This design was run with a modified .lib file in place of the original IHP SG13G2 PDK's. Gate delays, capacitances and power were changed (see the excerpt below), so these are not the results of the original IHP SG13G2. The PDK's .lef, .gds and wire RC files are unchanged.

**config.mk**
```make
export PLATFORM = ihp-sg13g2
export DESIGN_NAME = palette_lut_anim
export DESIGN_NICKNAME = d
export VERILOG_FILES = /design/src/rtl/palette_pkg.sv /design/src/rtl/palette_anim_phase.sv /design/src/rtl/palette_lut_anim.sv
export SDC_FILE = /design/constraint.sdc
export NUM_CORES = 1
export LEC_CHECK = 0
export BUFFER_PORTS_ARGS = -buffer_cell sg13g2_buf_2
export CAP_MARGIN = 20
export CORE_MARGIN = 25
export CORE_UTILIZATION = 37
export DETAILED_ROUTE_END_ITERATION = 7
export LIB_FILES = /design/modified/sg13g2_stdcell_typ_1p20V_25C.lib
export SLEW_MARGIN = 20
export SYNTH_ARGS = -nofsm -noshare
export SYNTH_HDL_FRONTEND = slang
export SYNTH_SLANG_ARGS = --single-unit
export TNS_END_PERCENT = 1
```
**constraint.sdc**
```tcl
create_clock -name Clk -period 4.15 [get_ports Clk]
set_input_delay 1.245 -clock Clk [delete_from_list [all_inputs] [get_ports Clk]]
set_output_delay 1.245 -clock Clk [all_outputs]
set_load 0.01 [all_outputs]
```
**src/rtl/palette_pkg.sv**
```systemverilog
// Shared types and helpers for the animated palette lookup.
//   rgb_t      : packed {r,g,b} colour entry, RGB_CH_W bits per channel
//   state_t    : INIT (post-reset clear) / RUN (normal operation)
//   eff_index  : maps a requested palette index to the stored entry,
//                applying palette-cycling rotation inside the animated range
package palette_pkg;

    // Channel width baked into rgb_t; the top-level CH_W must match.
    localparam int unsigned RGB_CH_W = 4;

    typedef struct packed {
        logic [RGB_CH_W-1:0] r;
        logic [RGB_CH_W-1:0] g;
        logic [RGB_CH_W-1:0] b;
    } rgb_t;

    typedef enum logic [0:0] {INIT, RUN} state_t;

    // 32-bit arithmetic leaves headroom when base+len reaches the table depth.
    // offset and phase are both < len, so one conditional subtract is the modulo.
    function automatic int unsigned eff_index(input int unsigned idx,
                                              input int unsigned phase,
                                              input logic        anim_en,
                                              input int unsigned base,
                                              input int unsigned len);
        int unsigned rot;
        if (anim_en && (idx >= base) && (idx < base + len)) begin
            rot = idx - base + phase;
            if (rot >= len) begin
                rot = rot - len;
            end
            return base + rot;
        end
        return idx;
    endfunction

endpackage

```
**src/rtl/palette_anim_phase.sv**
```systemverilog
// Frame counter and rotation-phase generator for palette cycling.
//   Clk, Reset  : clock, synchronous active-high reset
//   frame_tick  : one-cycle pulse per video frame
//   anim_en     : cycling enable; low clears counter and phase
//   enable      : qualifies frame_tick (low while the palette is being cleared)
//   anim_phase  : current rotation phase, 0..ANIM_LEN-1
module palette_anim_phase #(
    parameter int unsigned ANIM_LEN        = 3,
    parameter int unsigned FRAMES_PER_STEP = 8,
    parameter int unsigned PHASE_W         = 2
) (
    input  logic               Clk,
    input  logic               Reset,
    input  logic               frame_tick,
    input  logic               anim_en,
    input  logic               enable,
    output logic [PHASE_W-1:0] anim_phase
);

    localparam int unsigned CNT_W = (FRAMES_PER_STEP > 1) ? $clog2(FRAMES_PER_STEP) : 1;

    logic [CNT_W-1:0]   cnt_q, cnt_d;
    logic [PHASE_W-1:0] phase_q, phase_d;

    always_comb begin
        cnt_d   = cnt_q;
        phase_d = phase_q;
        if (!anim_en) begin
            cnt_d   = '0;
            phase_d = '0;
        end else if (enable && frame_tick) begin
            if (cnt_q == CNT_W'(FRAMES_PER_STEP - 1)) begin
                cnt_d   = '0;
                phase_d = (phase_q == PHASE_W'(ANIM_LEN - 1)) ? '0 : phase_q + 1'b1;
            end else begin
                cnt_d = cnt_q + 1'b1;
            end
        end
    end

    always_ff @(posedge Clk) begin
        if (Reset) begin
            cnt_q   <= '0;
            phase_q <= '0;
        end else begin
            cnt_q   <= cnt_d;
            phase_q <= phase_d;
        end
    end

    assign anim_phase = phase_q;

endmodule

```
**src/rtl/palette_lut_anim.sv**
```systemverilog
// Runtime-writable multi-bank colour palette with palette cycling.
//   Clk, Reset            : clock, synchronous active-high reset
//   frame_tick, anim_en   : animation phase advance / enable
//   bank_sel, rd_valid,
//   index                 : lookup request; colour appears one cycle later
//   wr_en, wr_bank,
//   wr_index, wr_color    : palette write port ({R,G,B})
//   red, green, blue      : looked-up colour (held when no request)
//   out_valid             : colour belongs to a request issued last cycle
//   init_busy             : high while the post-reset clear sweeps the table
//   anim_phase            : current rotation phase
module palette_lut_anim
    import palette_pkg::*;
#(
    parameter int unsigned INDEX_W         = 4,
    parameter int unsigned NUM_BANKS       = 2,
    parameter int unsigned CH_W            = 4,
    parameter int unsigned ANIM_BASE       = 9,
    parameter int unsigned ANIM_LEN        = 3,
    parameter int unsigned FRAMES_PER_STEP = 8,
    localparam int unsigned BANK_W  = (NUM_BANKS > 1) ? $clog2(NUM_BANKS) : 1,
    localparam int unsigned PHASE_W = (ANIM_LEN > 1) ? $clog2(ANIM_LEN) : 1
) (
    input  logic                Clk,
    input  logic                Reset,
    input  logic                frame_tick,
    input  logic                anim_en,
    input  logic [BANK_W-1:0]   bank_sel,
    input  logic                rd_valid,
    input  logic [INDEX_W-1:0]  index,
    input  logic                wr_en,
    input  logic [BANK_W-1:0]   wr_bank,
    input  logic [INDEX_W-1:0]  wr_index,
    input  logic [3*CH_W-1:0]   wr_color,
    output logic [CH_W-1:0]     red,
    output logic [CH_W-1:0]     green,
    output logic [CH_W-1:0]     blue,
    output logic                out_valid,
    output logic                init_busy,
    output logic [PHASE_W-1:0]  anim_phase
);

    localparam int unsigned DEPTH    = 2 ** INDEX_W;
    localparam int unsigned PTR_W    = BANK_W + INDEX_W;
    localparam int unsigned LAST_PTR = NUM_BANKS * DEPTH - 1;

    typedef logic [INDEX_W-1:0] idx_t;

    rgb_t mem_q [NUM_BANKS][DEPTH];

    state_t             state_q, state_d;
    logic [PTR_W-1:0]   clr_ptr_q, clr_ptr_d;
    rgb_t               rd_q, rd_d;
    logic               out_valid_q, out_valid_d;

    logic               mem_we;
    logic [BANK_W-1:0]  mem_wbank;
    idx_t               mem_widx;
    rgb_t               mem_wdata;
    idx_t               eff_idx;

    palette_anim_phase #(
        .ANIM_LEN        (ANIM_LEN),
        .FRAMES_PER_STEP (FRAMES_PER_STEP),
        .PHASE_W         (PHASE_W)
    ) u_anim_phase (
        .Clk        (Clk),
        .Reset      (Reset),
        .frame_tick (frame_tick),
        .anim_en    (anim_en),
        .enable     (state_q == RUN),
        .anim_phase (anim_phase)
    );

    assign eff_idx = idx_t'(eff_index(32'(index), 32'(anim_phase), anim_en,
                                      ANIM_BASE, ANIM_LEN));

    always_comb begin
        state_d     = state_q;
        clr_ptr_d   = clr_ptr_q;
        rd_d        = rd_q;
        out_valid_d = 1'b0;
        mem_we      = 1'b0;
        mem_wbank   = '0;
        mem_widx    = '0;
        mem_wdata   = '0;
        unique case (state_q)
            INIT: begin
                // Bank-major sweep: upper pointer bits select the bank.
                mem_we    = 1'b1;
                mem_wbank = clr_ptr_q[PTR_W-1:INDEX_W];
                mem_widx  = clr_ptr_q[INDEX_W-1:0];
                if (clr_ptr_q == PTR_W'(LAST_PTR)) begin
                    state_d = RUN;
                end else begin
                    clr_ptr_d = clr_ptr_q + 1'b1;
                end
            end
            RUN: begin
                if (wr_en && (32'(wr_bank) < NUM_BANKS)) begin
                    mem_we    = 1'b1;
                    mem_wbank = wr_bank;
                    mem_widx  = wr_index;
                    mem_wdata = rgb_t'(wr_color);
                end
                // Reads see the pre-edge table, so a same-entry write is not visible yet.
                if (rd_valid) begin
                    out_valid_d = 1'b1;
                    rd_d = (32'(bank_sel) < NUM_BANKS) ? mem_q[bank_sel][eff_idx] : '0;
                end
            end
            default: ;
        endcase
    end

    always_ff @(posedge Clk) begin
        if (Reset) begin
            state_q     <= INIT;
            clr_ptr_q   <= '0;
            rd_q        <= '0;
            out_valid_q <= 1'b0;
        end else begin
            state_q     <= state_d;
            clr_ptr_q   <= clr_ptr_d;
            rd_q        <= rd_d;
            out_valid_q <= out_valid_d;
        end
    end

    // Table has no reset; the INIT sweep zeroes it.
    always_ff @(posedge Clk) begin
        if (mem_we && !Reset) begin
            mem_q[mem_wbank][mem_widx] <= mem_wdata;
        end
    end

    assign red       = rd_q.r;
    assign green     = rd_q.g;
    assign blue      = rd_q.b;
    assign out_valid = out_valid_q;
    assign init_busy = (state_q == INIT);

endmodule

```
**ihp-sg13g2_excerpts/config.mk**
```make
# From ihp-sg13g2/config.mk (excerpt)
# A value set with ?= is a default, which the design's own settings replace.
export DONT_USE_CELLS += \
sg13g2_lgcp_1 \
sg13g2_sighold \
sg13g2_slgcp_1 \
sg13g2_dfrbp_2
export IO_PLACER_V ?= Metal2
export IO_PLACER_H ?= Metal3
export CORE_MARGIN ?= 17.5
export PLACE_DENSITY ?= 0.65
export MIN_ROUTING_LAYER    ?= Metal2
export MAX_ROUTING_LAYER    ?= Metal5
```
**ihp-sg13g2_excerpts/tech.lef**
```lef
# From ihp-sg13g2/lef/sg13g2_tech.lef (excerpt)
LAYER Metal2
  TYPE ROUTING ;
  DIRECTION VERTICAL ;
  PITCH 0.48 ;
  WIDTH 0.20 ;
END Metal2
LAYER Metal3
  TYPE ROUTING ;
  DIRECTION HORIZONTAL ;
  PITCH 0.42 ;
  WIDTH 0.20 ;
END Metal3
LAYER Metal4
  TYPE ROUTING ;
  DIRECTION VERTICAL ;
  PITCH 0.48 ;
  WIDTH 0.20 ;
END Metal4
LAYER Metal5
  TYPE ROUTING ;
  DIRECTION HORIZONTAL ;
  PITCH 0.42 ;
  WIDTH 0.20 ;
END Metal5
# From ihp-sg13g2/lef/sg13g2_stdcell.lef (excerpt)
SITE CoreSite
  CLASS CORE ;
  SIZE 0.48 BY 3.78 ;
END CoreSite
```
**ihp-sg13g2_excerpts/setRC.tcl**
```tcl
# From ihp-sg13g2/setRC.tcl (excerpt)
# Resistance in kohm and capacitance in pF, per um of wire. Final timing uses extracted values instead.
set_layer_rc -layer Metal2 -resistance 2.53519E-03 -capacitance 1.69121E-04
set_layer_rc -layer Metal3 -resistance 1.54329E-03 -capacitance 1.82832E-04
set_layer_rc -layer Metal4 -resistance 6.31424E-04 -capacitance 1.66454E-04
set_layer_rc -layer Metal5 -resistance 6.84051E-04 -capacitance 8.57431E-05
set_wire_rc -signal -resistance 2.07259E-03 -capacitance 1.73072E-04
set_wire_rc -clock -resistance 2.48603E-03 -capacitance 1.44812E-04
```
**ihp-sg13g2_excerpts/modified/cells.lib**
```liberty
/* modified .lib: these are not the original PDK's values */
/* An excerpt, not the whole library; the values are the modified ones that the flow read. Cells:
   for some kinds of gate, the type with the most instances after synthesis. Some cells of the worst
   setup path after synthesis are included. Delay tables are given for some arcs of that path, cut
   to the rows and columns near its slews and loads. Where several tables fit an arc's edges, the
   slowest sets its delay; tables that set no delay on this path are left out. Further tables are
   examples, with their first few index points only. Other cells, attributes and tables are omitted.
   */
/* /design/modified/sg13g2_stdcell_typ_1p20V_25C.lib (modified) */
library (sg13g2_stdcell_typ_1p20V_25C) {
  delay_model : table_lookup;
  capacitive_load_unit (1,pf);
  leakage_power_unit : "1pW";
  time_unit : "1ns";
  voltage_unit : "1V";
  input_threshold_pct_fall : 50;
  input_threshold_pct_rise : 50;
  nom_voltage : 1.2;
  output_threshold_pct_fall : 50;
  output_threshold_pct_rise : 50;
  slew_lower_threshold_pct_fall : 20;
  slew_lower_threshold_pct_rise : 20;
  slew_upper_threshold_pct_fall : 80;
  slew_upper_threshold_pct_rise : 80;
  power_lut_template (POWER_7x7ds1) {
    variable_1 : input_transition_time;
    variable_2 : total_output_net_capacitance;
  }
  lu_table_template (TIMING_DELAY_7x7ds1) {
    variable_1 : input_net_transition;
    variable_2 : total_output_net_capacitance;
  }
  power_lut_template (passive_POWER_7x1ds1) {
    variable_1 : input_transition_time;
  }
  cell (sg13g2_a21oi_1) {
    area : 9.072;
    cell_leakage_power : 119.056;
    pin (Y) {
      direction : "output";
      function : "!((A1*A2)+B1)";
      max_capacitance : 0.3;
    }
    pin (A1) {
      direction : "input";
      capacitance : 0.00316462;
      rise_capacitance : 0.00313522;
      fall_capacitance : 0.00319402;
    }
    pin (A2) {
      direction : "input";
      capacitance : 0.00320196;
      rise_capacitance : 0.00325061;
      fall_capacitance : 0.00315332;
    }
    pin (B1) {
      direction : "input";
      capacitance : 0.0030222;
      rise_capacitance : 0.00309624;
      fall_capacitance : 0.00294818;
    }
  }
  cell (sg13g2_a22oi_1) {
    area : 10.8486;
    pin (Y) {
      direction : "output";
      function : "!((A1*A2)+(B1*B2))";
      max_capacitance : 0.3;
      timing () {
        related_pin : "A2";
        timing_sense : negative_unate;
        timing_type : combinational;
        when : "(A1 * B1)";
        cell_fall (TIMING_DELAY_7x7ds1) {
          index_1 ("0.0186, 0.0966");
          index_2 ("0.001, 0.0234, 0.039");
          values ( \
            "0.0633808, 0.187791, 0.271898", \
            "0.102928, 0.236696, 0.32133" \
          );
        }
      }
    }
    pin (A1) {
      direction : "input";
      capacitance : 0.00325879;
      rise_capacitance : 0.0032346;
      fall_capacitance : 0.00328298;
    }
    pin (A2) {
      direction : "input";
      capacitance : 0.00325047;
      rise_capacitance : 0.00330441;
      fall_capacitance : 0.00319655;
    }
    pin (B1) {
      direction : "input";
      capacitance : 0.00318976;
      rise_capacitance : 0.0033338;
      fall_capacitance : 0.00304573;
    }
    pin (B2) {
      direction : "input";
      capacitance : 0.00316616;
      rise_capacitance : 0.00323273;
      fall_capacitance : 0.0030996;
    }
  }
  cell (sg13g2_and2_1) {
    area : 9.072;
    cell_leakage_power : 118.345;
    pin (X) {
      direction : "output";
      function : "(A*B)";
      max_capacitance : 0.3;
      timing () {
        related_pin : "A";
        timing_sense : positive_unate;
        timing_type : combinational;
        cell_rise (TIMING_DELAY_7x7ds1) {
          index_1 ("0.0186, 0.0966");
          index_2 ("0.001, 0.0234, 0.039");
          values ( \
            "0.0676235, 0.137784, 0.182361", \
            "0.100457, 0.17161, 0.216109" \
          );
        }
      }
    }
    pin (A) {
      direction : "input";
      capacitance : 0.00300022;
      rise_capacitance : 0.00300236;
      fall_capacitance : 0.00299807;
    }
    pin (B) {
      direction : "input";
      capacitance : 0.00299262;
      rise_capacitance : 0.00305561;
      fall_capacitance : 0.00292963;
    }
  }
  cell (sg13g2_buf_1) {
    area : 7.2576;
    cell_leakage_power : 110.317;
    pin (X) {
      direction : "output";
      function : "A";
      max_capacitance : 0.3;
      timing () {
        related_pin : "A";
        timing_sense : positive_unate;
        timing_type : combinational;
        cell_rise (TIMING_DELAY_7x7ds1) {
          index_1 ("0.0186, 0.0966");
          index_2 ("0.108, 0.18");
          values ( \
            "0.315872, 0.496096", \
            "0.346522, 0.526658" \
          );
        }
      }
      internal_power () {
        related_pin : "A";
        rise_power (POWER_7x7ds1) {
          index_1 ("0.0186, 0.0966, 0.174");
          index_2 ("0.001, 0.0234, 0.039");
          values ( \
            "0.00342865, 0.00367465, 0.00366833", \
            "0.00326583, 0.00346747, 0.00351355", \
            "0.00328862, 0.00343654, 0.00344171" \
          );
        }
      }
    }
    pin (A) {
      direction : "input";
      capacitance : 0.00190125;
      rise_capacitance : 0.00192589;
      fall_capacitance : 0.0018766;
    }
  }
  cell (sg13g2_buf_8) {
    area : 23.5872;
    pin (X) {
      direction : "output";
      function : "A";
      max_capacitance : 2.4;
      timing () {
        related_pin : "A";
        timing_sense : positive_unate;
        timing_type : combinational;
        cell_rise (TIMING_DELAY_7x7ds1) {
          index_1 ("0.0186, 0.0966");
          index_2 ("0.001, 0.1872");
          values ( \
            "0.0502834, 0.11584", \
            "0.0843107, 0.150926" \
          );
        }
      }
    }
    pin (A) {
      direction : "input";
      capacitance : 0.00719526;
      rise_capacitance : 0.00731543;
      fall_capacitance : 0.00707508;
    }
  }
  cell (sg13g2_dfrbpq_1) {
    area : 48.9888;
    cell_leakage_power : 306.31;
    pin (Q) {
      direction : "output";
      function : "IQ";
      max_capacitance : 0.3;
      timing () {
        related_pin : "CLK";
        timing_sense : non_unate;
        timing_type : rising_edge;
        cell_rise (TIMING_DELAY_7x7ds1) {
          index_1 ("0.0186, 0.0966, 0.174");
          index_2 ("0.001, 0.0234");
          values ( \
            "0.206332, 0.292454", \
            "0.255926, 0.342807", \
            "0.289809, 0.37653" \
          );
        }
      }
    }
    pin (CLK) {
      direction : "input";
      capacitance : 0.00288047;
      rise_capacitance : 0.00308812;
      fall_capacitance : 0.0026382;
      internal_power () {
        rise_power (passive_POWER_7x1ds1) {
          index_1 ("0.0186, 0.0966, 0.174");
          values ( \
            "0.0112677, 0.0108737, 0.0109006" \
          );
        }
      }
    }
    pin (D) {
      direction : "input";
      capacitance : 0.0014764;
      rise_capacitance : 0.00146591;
      fall_capacitance : 0.00148691;
    }
    pin (RESET_B) {
      direction : "input";
      capacitance : 0.00529013;
      rise_capacitance : 0.00530045;
      fall_capacitance : 0.00528152;
    }
    ff (IQ,IQN) {
      clear : "RESET_B'";
      clocked_on : "CLK";
      next_state : "D";
    }
  }
  cell (sg13g2_inv_1) {
    area : 5.4432;
    cell_leakage_power : 48.5125;
    pin (Y) {
      direction : "output";
      function : "!(A)";
      max_capacitance : 0.3;
      timing () {
        related_pin : "A";
        timing_sense : negative_unate;
        timing_type : combinational;
        cell_rise (TIMING_DELAY_7x7ds1) {
          index_1 ("0.0186, 0.0966, 0.174");
          index_2 ("0.001, 0.0234");
          values ( \
            "0.0242663, 0.100178", \
            "0.0470034, 0.150307", \
            "0.058362, 0.190015" \
          );
        }
      }
    }
    pin (A) {
      direction : "input";
      capacitance : 0.00346961;
      rise_capacitance : 0.00353223;
      fall_capacitance : 0.00340701;
    }
  }
  cell (sg13g2_mux2_1) {
    area : 18.144;
    cell_leakage_power : 142.877;
    pin (X) {
      direction : "output";
      function : "(!S*A0)+(S*A1)";
      max_capacitance : 0.3;
      internal_power () {
        related_pin : "S";
        rise_power (POWER_7x7ds1) {
          index_1 ("0.0186, 0.0966, 0.174");
          index_2 ("0.001, 0.0234");
          values ( \
            "0.00626297, 0.00652559", \
            "0.00619995, 0.00644924", \
            "0.00617842, 0.00637886" \
          );
        }
      }
    }
    pin (A0) {
      direction : "input";
      capacitance : 0.00308641;
      rise_capacitance : 0.00313354;
      fall_capacitance : 0.00303927;
    }
    pin (A1) {
      direction : "input";
      capacitance : 0.00320192;
      rise_capacitance : 0.00324886;
      fall_capacitance : 0.00315498;
    }
    pin (S) {
      direction : "input";
      capacitance : 0.00560584;
      rise_capacitance : 0.00565721;
      fall_capacitance : 0.00555447;
    }
  }
  cell (sg13g2_mux4_1) {
    area : 38.1024;
    pin (X) {
      direction : "output";
      function : "(A0*(!S0*!S1))+(A1*(S0*!S1))+(A2*(!S0*S1))+(A3*(S0*S1))";
      max_capacitance : 0.3;
      timing () {
        related_pin : "S0";
        timing_sense : negative_unate;
        timing_type : combinational;
        when : "(A2 * !A3 * S1)";
        cell_fall (TIMING_DELAY_7x7ds1) {
          index_1 ("0.3294, 0.6408");
          index_2 ("0.001, 0.0234, 0.039");
          values ( \
            "0.350281, 0.445299, 0.492185", \
            "0.415795, 0.51113, 0.55786" \
          );
        }
      }
    }
    pin (A0) {
      direction : "input";
      capacitance : 0.00308846;
      rise_capacitance : 0.00313673;
      fall_capacitance : 0.0030402;
    }
    pin (A1) {
      direction : "input";
      capacitance : 0.00306331;
      rise_capacitance : 0.00310861;
      fall_capacitance : 0.00301802;
    }
    pin (A2) {
      direction : "input";
      capacitance : 0.00308697;
      rise_capacitance : 0.00313331;
      fall_capacitance : 0.00304062;
    }
    pin (A3) {
      direction : "input";
      capacitance : 0.00315552;
      rise_capacitance : 0.00320056;
      fall_capacitance : 0.00311046;
    }
    pin (S0) {
      direction : "input";
      capacitance : 0.00915615;
      rise_capacitance : 0.010912;
      fall_capacitance : 0.00740026;
    }
    pin (S1) {
      direction : "input";
      capacitance : 0.00557004;
      rise_capacitance : 0.00563136;
      fall_capacitance : 0.00550871;
    }
  }
  cell (sg13g2_nand2b_1) {
    area : 9.072;
    cell_leakage_power : 77.1708;
    pin (Y) {
      direction : "output";
      function : "!(!A_N*B)";
      max_capacitance : 0.3;
      timing () {
        related_pin : "A_N";
        timing_sense : positive_unate;
        timing_type : combinational;
        cell_rise (TIMING_DELAY_7x7ds1) {
          index_1 ("0.0186, 0.0966, 0.174");
          index_2 ("0.001, 0.0234, 0.039");
          values ( \
            "0.0526108, 0.118739, 0.162695", \
            "0.0862955, 0.153, 0.197145", \
            "0.10754, 0.174854, 0.21893" \
          );
        }
      }
    }
    pin (A_N) {
      direction : "input";
      capacitance : 0.00266819;
      rise_capacitance : 0.0027038;
      fall_capacitance : 0.00263259;
    }
    pin (B) {
      direction : "input";
      capacitance : 0.00360019;
      rise_capacitance : 0.00374101;
      fall_capacitance : 0.00345938;
    }
  }
  cell (sg13g2_nor2_1) {
    area : 7.2576;
    cell_leakage_power : 69.6557;
    pin (Y) {
      direction : "output";
      function : "!(A+B)";
      max_capacitance : 0.3;
      timing () {
        related_pin : "A";
        timing_sense : negative_unate;
        timing_type : combinational;
        cell_rise (TIMING_DELAY_7x7ds1) {
          index_1 ("0.0186, 0.0966, 0.174");
          index_2 ("0.001, 0.0234");
          values ( \
            "0.0322999, 0.133146", \
            "0.0505202, 0.157111", \
            "0.0604204, 0.178021" \
          );
        }
      }
    }
    pin (A) {
      direction : "input";
      capacitance : 0.0035576;
      rise_capacitance : 0.00352425;
      fall_capacitance : 0.00359094;
    }
    pin (B) {
      direction : "input";
      capacitance : 0.0034153;
      rise_capacitance : 0.00350154;
      fall_capacitance : 0.00332905;
    }
  }
  cell (sg13g2_o21ai_1) {
    area : 9.072;
    cell_leakage_power : 67.1192;
    pin (Y) {
      direction : "output";
      function : "!((A1+A2)*B1)";
      max_capacitance : 0.3;
      timing () {
        related_pin : "A2";
        timing_sense : negative_unate;
        timing_type : combinational;
        cell_rise (TIMING_DELAY_7x7ds1) {
          index_1 ("0.0186, 0.0966");
          index_2 ("0.001, 0.0234");
          values ( \
            "0.0736896, 0.272619", \
            "0.110751, 0.31751" \
          );
        }
      }
    }
    pin (A1) {
      direction : "input";
      capacitance : 0.00360756;
      rise_capacitance : 0.00370667;
      fall_capacitance : 0.00350844;
    }
    pin (A2) {
      direction : "input";
      capacitance : 0.00357444;
      rise_capacitance : 0.00377447;
      fall_capacitance : 0.00337442;
    }
    pin (B1) {
      direction : "input";
      capacitance : 0.0034343;
      rise_capacitance : 0.00353059;
      fall_capacitance : 0.00333801;
    }
  }
  cell (sg13g2_or3_1) {
    area : 12.7008;
    cell_leakage_power : 106.073;
    pin (X) {
      direction : "output";
      function : "(A+B+C)";
      max_capacitance : 0.3;
      timing () {
        related_pin : "A";
        timing_sense : positive_unate;
        timing_type : combinational;
        cell_rise (TIMING_DELAY_7x7ds1) {
          index_1 ("0.0186, 0.0966");
          index_2 ("0.001, 0.0234, 0.039");
          values ( \
            "0.0697209, 0.142773, 0.18998", \
            "0.113877, 0.187355, 0.234519" \
          );
        }
      }
    }
    pin (A) {
      direction : "input";
      capacitance : 0.00277583;
      rise_capacitance : 0.00278715;
      fall_capacitance : 0.00276452;
    }
    pin (B) {
      direction : "input";
      capacitance : 0.00270456;
      rise_capacitance : 0.00274389;
      fall_capacitance : 0.00266524;
    }
    pin (C) {
      direction : "input";
      capacitance : 0.0025713;
      rise_capacitance : 0.00267435;
      fall_capacitance : 0.00246825;
    }
  }
  cell (sg13g2_tiehi) {
    area : 7.2576;
    cell_leakage_power : 59.8081;
    pin (L_HI) {
      direction : "output";
      function : "1";
    }
  }
  cell (sg13g2_xnor2_1) {
    area : 14.5152;
    cell_leakage_power : 181.133;
    pin (Y) {
      direction : "output";
      function : "!(A^B)";
      max_capacitance : 0.3;
      timing () {
        related_pin : "A";
        timing_sense : non_unate;
        timing_type : combinational;
        cell_rise (TIMING_DELAY_7x7ds1) {
          index_1 ("0.0186, 0.0966, 0.174");
          index_2 ("0.001, 0.0234, 0.039");
          values ( \
            "0.0587478, 0.201328, 0.298455", \
            "0.0884928, 0.23607, 0.333589", \
            "0.106971, 0.266076, 0.364438" \
          );
        }
      }
    }
    pin (A) {
      direction : "input";
      capacitance : 0.00657749;
      rise_capacitance : 0.00661633;
      fall_capacitance : 0.00653866;
    }
    pin (B) {
      direction : "input";
      capacitance : 0.00595332;
      rise_capacitance : 0.00597824;
      fall_capacitance : 0.0059284;
    }
  }
}
```
Results with the modified .lib:
Cells and area after synthesis, for the excerpt's cell types

Cells by type:

| library cell     | count | total area (um2) |
|---|---|---|
| dfrbpq_1         | 408   | 19987.4 |
| mux2_1           | 384   | 6967.3 |
| mux4_1           | 96    | 3657.8 |
| buf_1            | 88    | 638.7 |
| o21ai_1          | 43    | 390.1 |
| nor2_1           | 37    | 268.5 |
| or3_1            | 36    | 457.2 |
| and2_1           | 31    | 281.2 |
| a21oi_1          | 23    | 208.7 |
| a22oi_1          | 17    | 184.4 |
| nand2b_1         | 15    | 136.1 |
| buf_8            | 12    | 283.0 |
| inv_1            | 7     | 38.1 |
| xnor2_1          | 3     | 43.5 |
| tiehi            | 1     | 7.3 |
| other types (21) | 159   | 2008.5 |
| all cells        | 1360  | 35558.0 |

Slew, load and delay along the worst setup path after synthesis

No wires, ideal clock.

Kind: input -> register
Input arrival: 1.2450 ns

Arcs:

| library cell | timing arc | edges      | input transition (ns) | output load (pF) | arc delay (ns) |
|---|---|---|---|---|---|
| buf_8        | A->X       | rise->rise | 0.0000                | 0.0485           | 0.0588 |
| buf_8        | A->X       | rise->rise | 0.0329                | 0.0716           | 0.0814 |
| buf_1        | A->X       | rise->rise | 0.0441                | 0.1091           | 0.3287 |
| mux4_1       | S0->X      | rise->fall | 0.4047                | 0.0034           | 0.3762 |
| o21ai_1      | A2->Y      | fall->rise | 0.0562                | 0.0033           | 0.1124 |
| a22oi_1      | A2->Y      | rise->fall | 0.0940                | 0.0029           | 0.1129 |
| a21o_1       | A2->X      | fall->fall | 0.0689                | 0.0015           | 0.1600 |

Data arrival time: 2.4755 ns
Data required time: 3.9894 ns
Path slack: 1.5139 ns

Results with the modified .lib:
==> reports/summary.md <==
- **status** finished clean
- **violation count after the first detailed-routing iteration** 593
- **count of max-cap constraint violations** 0
- **crit-path cells** buf_2 -> buf_1 -> or2_1 -> a21oi_2 -> a221oi_1 -> buf_1 -> buf_1 -> or2_1 -> buf_1 -> nand2_1 -> a221oi_1 -> a21o_1
- **Synth Cell Area** 35,600 µm²
- **highest metal layer used by the detailed router** Metal5
- **register area share after synthesis** 56.2%
- **largest net degree at the start of global routing** 9
- **IR Drop Worst-Case VDD** 2.54 mV
- **final setup violating endpoints** 0
- **max-slew violation count** 0
- **wire length of the first global-routing pass** 100,000 µm
- **Fin Clk Skew** 0.00783 ns
- **I/O Pins** 44
- **power per cell area** 200 nW/µm²
- **max_slew headroom** 69.6%
- **most frequent cell on the critical path** sg13g2_buf_1
- **largest fanout on the critical path** 8
- **Critical Path Max Stage Delay** 0.34 ns
- **most frequent cells in the layout** 408 x sg13g2_dfrbpq_1, 408 x sg13g2_tiehi, 384 x sg13g2_mux2_1, 148 x sg13g2_buf_1, 96 x sg13g2_mux4_1
- **Critical Path RT** 4.23 ns
- **detailed-routed wire length on Metal4** 728 µm
- **minimum clock period** 3.36 ns
- **full die area** 130,000 µm²
- **clock tree buffer depth** 3
- **total power** 8.24 mW
- **Routed WL** 67,500 µm
- **dominant synthesized flop cell** sg13g2_dfrbpq_1
- **number of global-route vias before repair** 12,800
- **area added between synthesis and finish** 15.7%
- **Highest Clock Rate** 0.298 GHz
- **total negative setup slack** 0 ns
- **number of nets in the layout** 1,892
- **die extent in x** 360 µm
- **Filler Cell Count** 5,323
- **classification of the worst-slack hold path** register to register
- **clock tree from TritonCTS** done
- **starting density of the core** 37.6%
- **per-cell via count in the routed design** 6.16
- **leakage power** 3570 nW
- **TritonCTS sink count** 408
- **# Post-CTS Setup Buffers** 0
- **diode count** 0
- **critical path's top delay family** compound AO/OA/AOI/OAI gates
- **number of remaining DRC errors** 0
- **type of origin of the critical path** input pin
- **tap cell count** 0
- **number of buffers inserted during clock tree synthesis** 60
- **wire length per cell** 36.1 µm
- **clock input transition at the sequential cells of the worst setup and hold paths** 0.02 ns
- **synthesis warning total** 1
- **share of final-layout standard cells stronger than drive strength 1** 7.28%
- **Resized cells post-CTS** 0
- **antenna violations before repair** 0
- **type of element capturing the critical path** register
- **global-route usage over all layers** 6.71%
- **Synth Instances** 1,360
- **WL Metal2** 33,700 µm
- **final hold violations** 0
- **area of the placeable core** 94,600 µm²
- **kind of critical path** input pin to register
- **number of optimization iterations in the first detailed-route pass** 4
- **routability cong.** 0.477
- **Tightest Pin Transition** 0.762 ns
- **Arr. time, crit path** 3.44 ns
- **average cell area after synthesis** 26.1 µm²
- **combined buffer and inverter count along the critical path** 5
- **total overflow reported by the global router** 0
- **count of standard-cell rows** 81
- **final core area utilization** 43.5%
- **vias after detailed routing** 11,500
- **Port Buf Inserts** 43
- **unrepaired setup endpoints after global routing** no
- **post-route ant nets** 0
- **worst-path cell with the longest stage delay** sg13g2_a221oi_1
- **fraction of the cycle the final worst path needs** 80.9%
- **clock root buffer** sg13g2_buf_16
- **post-synthesis cell type count** 36
- **estimated wirelength of the detail-placed design** 51,400 µm
- **synthesis-stage register bit count** 408
- **max-fanout violation count** 0
- **vertical extent of the die** 360 µm
- **Metal3 Routed Length** 33,000 µm
- **worst skew pair latency** 0.24 ns
- **H-tree levels** 3
- **Hold Buf Count CTS** 0
-- through the flow --
step	hold slack, ns	instance area (µm²)	worst slack [ns]	std cells
after floorplan	0.389	38500	1.51	1767
after global placement	0.402	38200	0.673	1802
after detailed placement	0.404	38200	0.632	1802
after CTS	0.414	41100	0.923	1867
after global routing	0.422	41100	0.807	1867
final	0.409	41100	0.794	1867
-- sequential cells by signal (all words and copies together), names as in the netlist --
signal,flops
blue,4
clr_ptr_q,5
green,4
mem_q,384
out_valid,1
red,4
state_q,1
u_anim_phase.anim_phase,2
u_anim_phase.cnt_q,3
-- final cells by class --
type | instances | area (µm²) | area share (%)
Inverter | 8 | 45.4 | 0.110
Clock buffer | 65 | 2950 | 7.17
Timing Repair Buffer | 197 | 1520 | 3.69
Multi-Input combinational cell | 781 | 13700 | 33.2
Sequential cell | 408 | 20000 | 48.6
Tie cell | 408 | 2960 | 7.20
-- path summary, 6_finish.rpt --
path / from / to / slack [ns] / depth (start not counted)
min reg2reg: mem_q[1][86]$_DFFE_PP_ / mem_q[1][86]$_DFFE_PP_ / 0.41 / 1
max: index[0] / green[3]$_SDFFE_PP0P_ / 0.79 / 12
min: mem_q[1][86]$_DFFE_PP_ / mem_q[1][86]$_DFFE_PP_ / 0.41 / 1
max reg2reg: u_anim_phase.anim_phase[0]$_SDFFE_PP0P_ / green[3]$_SDFFE_PP0P_ / 1.56 / 11
-- metal layers --
layer	global-route usage (%)	vias to the layer above
Metal3	12.0	126
Metal4	0.0609	2
Metal5	0	-
Metal2	15.0	5404
Metal1	-	5961
-- synthesized netlist by cell type (all sizes together), types with 14 or more instances --
cell type,number,area share [%]
dfrbpq,408,56
mux2,384,20
buf,162,5.2
mux4,96,10
o21ai,43,1.1
nor2,39,0.82
or3,36,1.3
and2,31,0.79
a21oi,25,0.67
nand2,25,0.62
nand2b,20,0.59
a22oi,17,0.52
a21o,15,0.54
a221oi,14,0.57
-- power by group --
part / internal [mW] / switching, mW
sequential: 5.45 / 0.00523
clock: 1.37 / 1.12
combinational: 0.115 / 0.174
total: 6.94 / 1.30
-- cells by family (layout without fill, tap and decap cells) --
group,count (synthesis),count (layout),synth area share [%]
xor gates and xnor gates,6,6,0.245
AOI/OAI and AO/OA,114,114,3.39
muxes,480,480,29.9
DFF,408,408,56.2
other,1,408,0.0204
buffers and inverters,170,270,5.33
and+or+nand+nor,181,181,4.92
(Power assumes the default switching activity.)
